## config.mk

```make
export PLATFORM = ihp-sg13g2
export DESIGN_NAME = rf_mp
export DESIGN_NICKNAME = d
export VERILOG_FILES = /design/src/rtl/rf_mp_pkg.sv /design/src/rtl/rf_mp_wmerge.sv /design/src/rtl/rf_mp.sv
export SDC_FILE = /design/constraint.sdc
export NUM_CORES = 2
export LEC_CHECK = 0
export BUFFER_PORTS_ARGS = -buffer_cell sg13g2_buf_2
export CELL_PAD_IN_SITES_DETAIL_PLACEMENT = 0
export CELL_PAD_IN_SITES_GLOBAL_PLACEMENT = 1
export CORE_MARGIN = 35
export CORE_UTILIZATION = 30
export DETAILED_ROUTE_END_ITERATION = 12
export PLACE_DENSITY = 0.57
export SYNTH_ARGS = -nofsm -noshare
export SYNTH_HDL_FRONTEND = slang
export SYNTH_SLANG_ARGS = --single-unit
```

## constraint.sdc

```tcl
create_clock -name clk -period 1.1 [get_ports clk]
set_input_delay 0.11 -clock clk [delete_from_list [all_inputs] [get_ports clk]]
set_output_delay 0.11 -clock clk [all_outputs]
set_load 0.005 [all_outputs]
```

## src/rtl/rf_mp_pkg.sv

```systemverilog
// Shared constants and the byte-merge helper for the rf_mp register file.
// Word arguments are sized for the widest supported register; callers zero-extend and truncate.
package rf_mp_pkg;

    localparam int RF_DEF_WIDTH    = 32;
    localparam int RF_DEF_DEPTH    = 32;
    localparam int RF_DEF_NREAD    = 2;
    localparam int RF_DEF_NWRITE   = 2;
    localparam int RF_DEF_ZERO_REG = 1;

    localparam int RF_MAX_WIDTH = 512;
    localparam int RF_MAX_NB    = RF_MAX_WIDTH / 8;

    localparam logic [RF_MAX_WIDTH-1:0] RF_RESET_VAL = '0;

    function automatic logic [RF_MAX_WIDTH-1:0] byte_merge(
        input logic [RF_MAX_WIDTH-1:0] old_w,
        input logic [RF_MAX_WIDTH-1:0] new_w,
        input logic [RF_MAX_NB-1:0]    mask
    );
        logic [RF_MAX_WIDTH-1:0] res;
        for (int b = 0; b < RF_MAX_NB; b++) begin
            res[b*8 +: 8] = mask[b] ? new_w[b*8 +: 8] : old_w[b*8 +: 8];
        end
        return res;
    endfunction

endpackage

```

## src/rtl/rf_mp_wmerge.sv

```systemverilog
// Per-byte write resolution for one target address across all write ports.
// Ports are scanned in ascending order, so the highest-index enabled port owns each byte.
module rf_mp_wmerge
    import rf_mp_pkg::*;
#(
    parameter  int WIDTH  = RF_DEF_WIDTH,
    parameter  int AW     = 5,
    parameter  int NWRITE = RF_DEF_NWRITE,
    localparam int NB     = WIDTH / 8
) (
    input  logic [AW-1:0]           addr,
    input  logic [NWRITE-1:0]       we,
    input  logic [NWRITE*AW-1:0]    wa,
    input  logic [NWRITE*NB-1:0]    wbe,
    input  logic [NWRITE*WIDTH-1:0] wd,
    output logic [NB-1:0]           hit,
    output logic [WIDTH-1:0]        data
);

    always_comb begin
        hit  = '0;
        data = '0;
        for (int p = 0; p < NWRITE; p++) begin
            if (we[p] && (wa[p*AW +: AW] == addr)) begin
                for (int b = 0; b < NB; b++) begin
                    if (wbe[p*NB + b]) begin
                        hit[b]          = 1'b1;
                        data[b*8 +: 8]  = wd[p*WIDTH + b*8 +: 8];
                    end
                end
            end
        end
    end

endmodule

```

## src/rtl/rf_mp.sv

```systemverilog
// Parametrised multi-port flop register file with byte enables and async clear.
// Define RF_MP_BYPASS_EN to forward same-cycle write bytes onto the read ports.
module rf_mp
    import rf_mp_pkg::*;
#(
    parameter  int WIDTH    = RF_DEF_WIDTH,
    parameter  int DEPTH    = RF_DEF_DEPTH,
    parameter  int NREAD    = RF_DEF_NREAD,
    parameter  int NWRITE   = RF_DEF_NWRITE,
    parameter  int ZERO_REG = RF_DEF_ZERO_REG,
    localparam int AW       = $clog2(DEPTH),
    localparam int NB       = WIDTH / 8
) (
    input  logic                    clk,
    input  logic                    reset_n,
    input  logic [NWRITE-1:0]       we,
    input  logic [NWRITE*AW-1:0]    wa,
    input  logic [NWRITE*NB-1:0]    wbe,
    input  logic [NWRITE*WIDTH-1:0] wd,
    input  logic [NREAD*AW-1:0]     ra,
    output logic [NREAD*WIDTH-1:0]  rd
);

    logic [WIDTH-1:0] mem [DEPTH];
    logic [WIDTH-1:0] nxt [DEPTH];

    for (genvar r = 0; r < DEPTH; r++) begin : g_reg
        if ((ZERO_REG != 0) && (r == 0)) begin : g_zero
            assign nxt[r] = RF_RESET_VAL[WIDTH-1:0];
        end else begin : g_store
            logic [NB-1:0]                hit;
            logic [WIDTH-1:0]             data;
            logic [RF_MAX_WIDTH-WIDTH-1:0] unused_hi;

            rf_mp_wmerge #(
                .WIDTH  (WIDTH),
                .AW     (AW),
                .NWRITE (NWRITE)
            ) u_wmerge (
                .addr (AW'(r)),
                .we   (we),
                .wa   (wa),
                .wbe  (wbe),
                .wd   (wd),
                .hit  (hit),
                .data (data)
            );

            assign {unused_hi, nxt[r]} = byte_merge(RF_MAX_WIDTH'(mem[r]),
                                                    RF_MAX_WIDTH'(data),
                                                    RF_MAX_NB'(hit));
        end
    end

    always_ff @(posedge clk or negedge reset_n) begin
        if (!reset_n) begin
            for (int i = 0; i < DEPTH; i++) begin
                mem[i] <= RF_RESET_VAL[WIDTH-1:0];
            end
        end else begin
            for (int i = 0; i < DEPTH; i++) begin
                mem[i] <= nxt[i];
            end
        end
    end

    for (genvar i = 0; i < NREAD; i++) begin : g_rd
        logic [AW-1:0]    a;
        logic             blocked;
        logic [WIDTH-1:0] stored;

        assign a       = ra[i*AW +: AW];
        // Reset and the hardwired zero register both force the port to zero, bypass included.
        assign blocked = !reset_n || ((ZERO_REG != 0) && (a == '0));
        assign stored  = blocked ? '0 : mem[a];

`ifdef RF_MP_BYPASS_EN
        logic [NB-1:0]                 bhit;
        logic [WIDTH-1:0]              bdata;
        logic [WIDTH-1:0]              fwd;
        logic [RF_MAX_WIDTH-WIDTH-1:0] unused_hi;

        rf_mp_wmerge #(
            .WIDTH  (WIDTH),
            .AW     (AW),
            .NWRITE (NWRITE)
        ) u_bypass (
            .addr (a),
            .we   (we),
            .wa   (wa),
            .wbe  (wbe),
            .wd   (wd),
            .hit  (bhit),
            .data (bdata)
        );

        assign {unused_hi, fwd} = byte_merge(RF_MAX_WIDTH'(stored),
                                             RF_MAX_WIDTH'(bdata),
                                             RF_MAX_NB'(bhit));
        assign rd[i*WIDTH +: WIDTH] = blocked ? '0 : fwd;
`else
        assign rd[i*WIDTH +: WIDTH] = stored;
`endif
    end

endmodule

```

Word-level counts from Yosys, hierarchy flattened --
Cells that the tools add are included.
Cells by class: equality and inequality tests 62, reductions and logical operators 67, order comparisons 2, bitwise gates (word level) 2, mux-type cells 388
Operators with widths (count):
- 2-to-1 mux 32 bit | 68
- 2-to-1 mux 8 bit | 128
- binary-select mux 32 bit (select 5 bit) | 2
- 2-to-1 mux 4 bit | 62
- == test 5 bit (second input constant) | 32
- 2-to-1 mux 1 bit | 128
- == test 5 x 4 -> 1 bit (second input constant) | 16
- logical AND 1 bit | 62
- == test 5 x 3 -> 1 bit (second input constant) | 8
- == test 5 x 2 -> 1 bit (second input constant) | 4
- greater-or-equal comparator 6 bit (second input constant) | 2
- NOT 5 -> 6 bit | 2
- == test 5 x 1 -> 1 bit (second input constant) | 2
- zero test 5 bit | 2
- logical OR 1 bit | 2
- zero test 1 bit | 1
Storage, ports and cells: bits in registers 992, input bits 96, output and inout bits 64, word-level logic and storage cells 645

Depth between registers and ports, before layout --
depth after elaboration 5, depth in mapped cells 9, mapped depth without buffers 5

Modules after synthesis --
From an unflattened synthesis, not the netlist that was laid out.
Second synthesis, totals: cell total of the unflattened synthesis 6916, area total of the unflattened synthesis 146716.4 um^2
By module, submodules not included:
- rf_mp | times used 1, seq. area each 48596.9 um^2, cells each 3599, area an instance 98253.7 um^2
- rf_mp_wmerge at g_reg[10].g_store.u_wmerge ... | times used 30, seq. area each 0.0 um^2, cells each 107, area an instance 1564.0 um^2
- rf_mp_wmerge at g_reg[26].g_store.u_wmerge | times used 1, seq. area each 0.0 um^2, cells each 107, area an instance 1542.2 um^2

Worst setup path before layout --
OpenSTA, ideal clock, no wires.
kind input port to flip-flop, from input port wa[0], to register mem[489] in the netlist's numbering, required time 0.978 ns, stages 8, slack -0.083 ns, buffers on the path 3, data arrival time 1.061 ns, library setup time 0.122 ns, cell sequence buf_8 -> or2_2 -> buf_16 -> nor4_2 -> nand2_2 -> buf_8 -> mux2_1 -> mux2_1
Between the ends: longest elaborated chain between the ends 5, elaborated cells between the ends (all ways) 8, those cells by class 1 x eq/ne; 6 x mux; 1 x reduce/logical
RTL lines:
- start, declared | RTL line rf_mp.sv:17 | input logic [NWRITE*AW-1:0] wa,
- == test 5 bit (*) | RTL line rf_mp_wmerge.sv:24 | if (we[p] && (wa[p*AW +: AW] == addr)) begin
- logical AND 1 bit (*) | RTL line rf_mp_wmerge.sv:24
- 2-to-1 mux 32 bit / 2-to-1 mux 4 bit (equally long branches) | RTL line rf_mp_wmerge.sv:24
- 2-to-1 mux 8 bit / 2-to-1 mux 1 bit (equally long branches) | RTL line rf_mp_wmerge.sv:26 | if (wbe[p*NB + b]) begin
- 2-to-1 mux 32 bit / 2-to-1 mux 4 bit (equally long branches) | RTL line rf_mp_wmerge.sv:24
- end signal, assigned by index | RTL line rf_mp.sv:58 | mem[i] <= RF_RESET_VAL[WIDTH-1:0];
- end signal, assigned by index | RTL line rf_mp.sv:62 | mem[i] <= nxt[i];
- end, declared | RTL line rf_mp.sv:24 | logic [WIDTH-1:0] mem [DEPTH];
Every way passes the cells marked *; elsewhere a longest branch is shown, timed or not. A chain may end at the register's enable or synchronous reset.

Final worst setup path --
from input port ra[5], to output port rd[46]
Between the ends: longest elaborated chain between the ends 5, elaborated cells between the ends (all ways) 7, those cells by class 4 x mux; 1 x bitwise; 2 x reduce/logical
RTL lines:
- start, declared | RTL line rf_mp.sv:20 | input logic [NREAD*AW-1:0] ra,
- NOT 5 -> 6 bit (implied by the code) | RTL line rf_mp.sv:75 | assign stored = blocked ? '0 : mem[a];
- binary-select mux 32 bit (select 5 bit) | RTL line rf_mp.sv:75
- 2-to-1 mux 32 bit (implied by the code) (2 in series) | RTL line rf_mp.sv:75
- 2-to-1 mux 32 bit (*) | RTL line rf_mp.sv:75
- end, declared | RTL line rf_mp.sv:21 | output logic [NREAD*WIDTH-1:0] rd
Every way passes the cells marked *; elsewhere a longest branch is shown, timed or not. The select of a mux whose other input is x is not followed.

==> key figures <==
Outcome
  – Status: complete, but fails checks
  – Failing checks: fanout limit, setup timing

Global routing
  – Metal4 usage: 0.362%
  – Metal3 Usage GRT: 17.4%
  – Congestion Overflow GR: 0
  – First-pass GRT wire length: 548,000 um
  – GRT busiest layer: Metal2
  – Largest net degree at the start of global routing: 17
  – Initial antenna violation count: 6
  – Total track usage: 9.97%
  – Metal2 usage: 22.6%
  – Vias in the first global route: 55,938

Floorplan
  – I/O pin count: 160
  – Die area: 506,000 um2
  – N_taps: 0
  – Die height: 711 um
  – FP Rows: 168
  – Core area: 407,000 um2
  – Starting density of the core: 30.3%
  – Die W: 711 um

Timing
  – Hold Fails Final Rpt: 0
  – Worst-margin pin slew: 641 ps
  – Period minus WS final: 2050 ps
  – Max Freq: 0.487 GHz
  – RSZ-0062 raised after global routing: yes
  – Worst Slack Setup Final: -954 ps
  – Period utilization: 187%
  – Max-fanout violation count: 1
  – Clk_skew: 0 ps
  – Final Max Slew Viols: 0
  – Slew HR: 74.4%
  – Final setup fails: 133

Drt
  – Antenna-violating nets left: 0
  – DR vias/cell: 7.24
  – Wire length on Metal2: 198,000 um
  – DR vias: 52,762
  – WL Metal4: 12,100 um
  – First-pass iteration count of the detailed router: 5
  – DR WL/cell: 55.4 um
  – Residual DRC count: 0
  – Metal3 WL: 193,000 um
  – Total wire length: 404,000 um
  – First-iteration detailed-routing DRC count: 3,174

Pwr
  – Pwr/cell area: 820 nW/um2
  – Final Power: 126 mW
  – Static leakage: 17,200 nW
  – Worst vdd ir: 38.0 mV

Layout
  – Share of layout cells above drive strength 1: 24.8%
  – Max reg flops: 992
  – Commonest non-fill, non-tap cell in the layout: mux2_1
  – Final Util: 37.9%
  – Biggest regs: mem (992)
  – Filler cells: 24,435
  – P&R area growth vs syn: 24.9%
  – Design area: 154,000 um2
  – Layout Nets: 7,376
  – FF/Latch Area: 48,900 um2
  – Most frequent cells in the layout: mux2_1, buf_1, dfrbpq_1, buf_2, buf_8
  – Reg with most FFs: mem
  – Area of the multi-input gates: 66,400 um2

Setup path
  – R2R Path End: mem[279]$_DFFE_PN0P_
  – R2r setup slk: 90 ps
  – Worst-case reg-to-reg path depth: 9
  – CP arrival: 1940 ps
  – Reg2Reg Launch Point: mem[279]$_DFFE_PN0P_
  – Crit start category: input pin
  – CP startpoint: ra[5]
  – WP data required: 990 ps
  – Crit. End Element: output pin
  – Worst Setup EP: rd[46]
  – Crit path max fanout: 7
  – WS Path Type: input pin to output pin

Hold path
  – Hold/Removal Path Class: input pin to flop
  – Hold Crit Depth: 3

Clock network
  – Clock-pin slew on the worst setup and hold paths: 30 ps
  – Num CTS Buffers: 173
  – Clk sinks: 992
  – CTS tree: built
  – Worst-Skew Late Latency: 440 ps
  – Bufs on Longest Clock Path: 4
  – Clock root cell: buf_16
  – H-tree depth: 5

Yosys
  – Yosys top cell by area: dfrbpq_1
  – Yosys synthesis warning count: 1
  – Number of synthesized register bits: 992
  – Compound-gate portion of the synthesized area: 2.67%
  – Post-Syn Area: 123,000 um2
  – Mux contribution to synthesized area: 45.9%
  – Simple-gate share of the synthesized area: 4.68%
  – Mapped Nets: 5,479
  – Avg Inst Size Synth: 22.9 um2
  – Area share of xor/xnor cells in the synthesized design: 0%
  – Share of Yosys cell area claimed by the top area cell type: 39.4%
  – Cell count after synthesis: 5,383
  – Top_reg_cell synth: dfrbpq_1
  – Sequential area share after synthesis: 39.4%
  – Post-synth cell types: 35
  – Largest family of logic cells by synthesized area: multiplexers
  – Area contributors post-synth: dfrbpq_1, mux2_1, mux4_1

Place
  – Port Buf Inserts: 159
  – Post-DP Area: 142,000 um2
  – Hpwl dp: 308,000 um
  – Placer Congestion: 0.505

Job
  – # Max-Cap Violations: 0
cell type report:
type	instances	share of cell area [%]
diodes	1	0.00353
clock buffers	177	5.21
inverters	9	0.0353
multi-input cells	3598	43.1
flip-flops and latches	992	31.7
repair buffers	2506	19.9
what timing repair did:
| action | in CTS | in global routing |
|---|---|---|
| hold buffers | 70 | 2 |
| setup buffers | 89 | 48 |
| gates resized for setup | 286 | 188 |
| pin swaps | 133 | 96 |
| hold endpoints to repair | 571 | 4 |
| endpoints found under the setup margin | 64 | 103 |
critical path: stages:
cell and delay [ps]:
buf_2 70, buf_16 90, nor2b_2 140, buf_8 130, buf_16 90, buf_1 120, a221oi_1 110, o21ai_1 120
o21ai_1 140, a221oi_1 570, buf_2 220
how the worst min path moves through the flow:
stage,start,to,slack [ps]
final,wd[5],mem[517]$_DFFE_PN0P_,170
after global routing,wd[5],mem[645]$_DFFE_PN0P_,20
after CTS,wd[28],mem[892]$_DFFE_PN0P_,0.07
after detailed placement,wd[45],mem[589]$_DFFE_PN0P_,410
after global placement,wd[45],mem[589]$_DFFE_PN0P_,410
after floorplan,reset_n,mem[0]$_DFFE_PN0P_,210
metal layers:
metal   up-vias  part of all wire, %
Metal4       31                  3.0
Metal3     1319                   48
Metal1    25003                    -
Metal5        -                0.064
Metal2    26409                   49
stage by stage:
step / TNS (ps) / hold WS, ps / setup slack [ps] / instances
3_5_place_dp: -571760 / 411 / -1090 / 6945
5_1_grt: -50750 / 16.7 / -1200 / 7282
2_1_floorplan: -3630 / 207 / -40.4 / 5383
3_3_place_gp: -548540 / 408 / -1140 / 6943
6_report: -39900 / 169 / -954 / 7283
4_1_cts: -47690 / 0.0743 / -1100 / 7253
logic make-up after synthesis:
logic type | Yosys count
AOI/OAI and AO/OA | 296
buffers and inverters | 793
DFF | 992
muxes | 2645
and+or+nand+nor | 657
power breakdown:
group          switching (mW)  total [mW]  internal, mW
Clock                    12.6        36.1          23.4
Combinational            10.7        27.3          16.5
Sequential               3.41        63.1          59.6
Yosys cell counts, drive strengths merged, types with 18 or more instances:
master	number
nor3	63
a22oi	23
buf	784
o21ai	93
a21oi	69
dfrbpq	992
nand2	345
a21o	18
mux2	2216
nor2	123
mux4	429
nand2b	27
nand3	45
a221oi	93
nor4	18
Power figures use the tool's default switching activity.
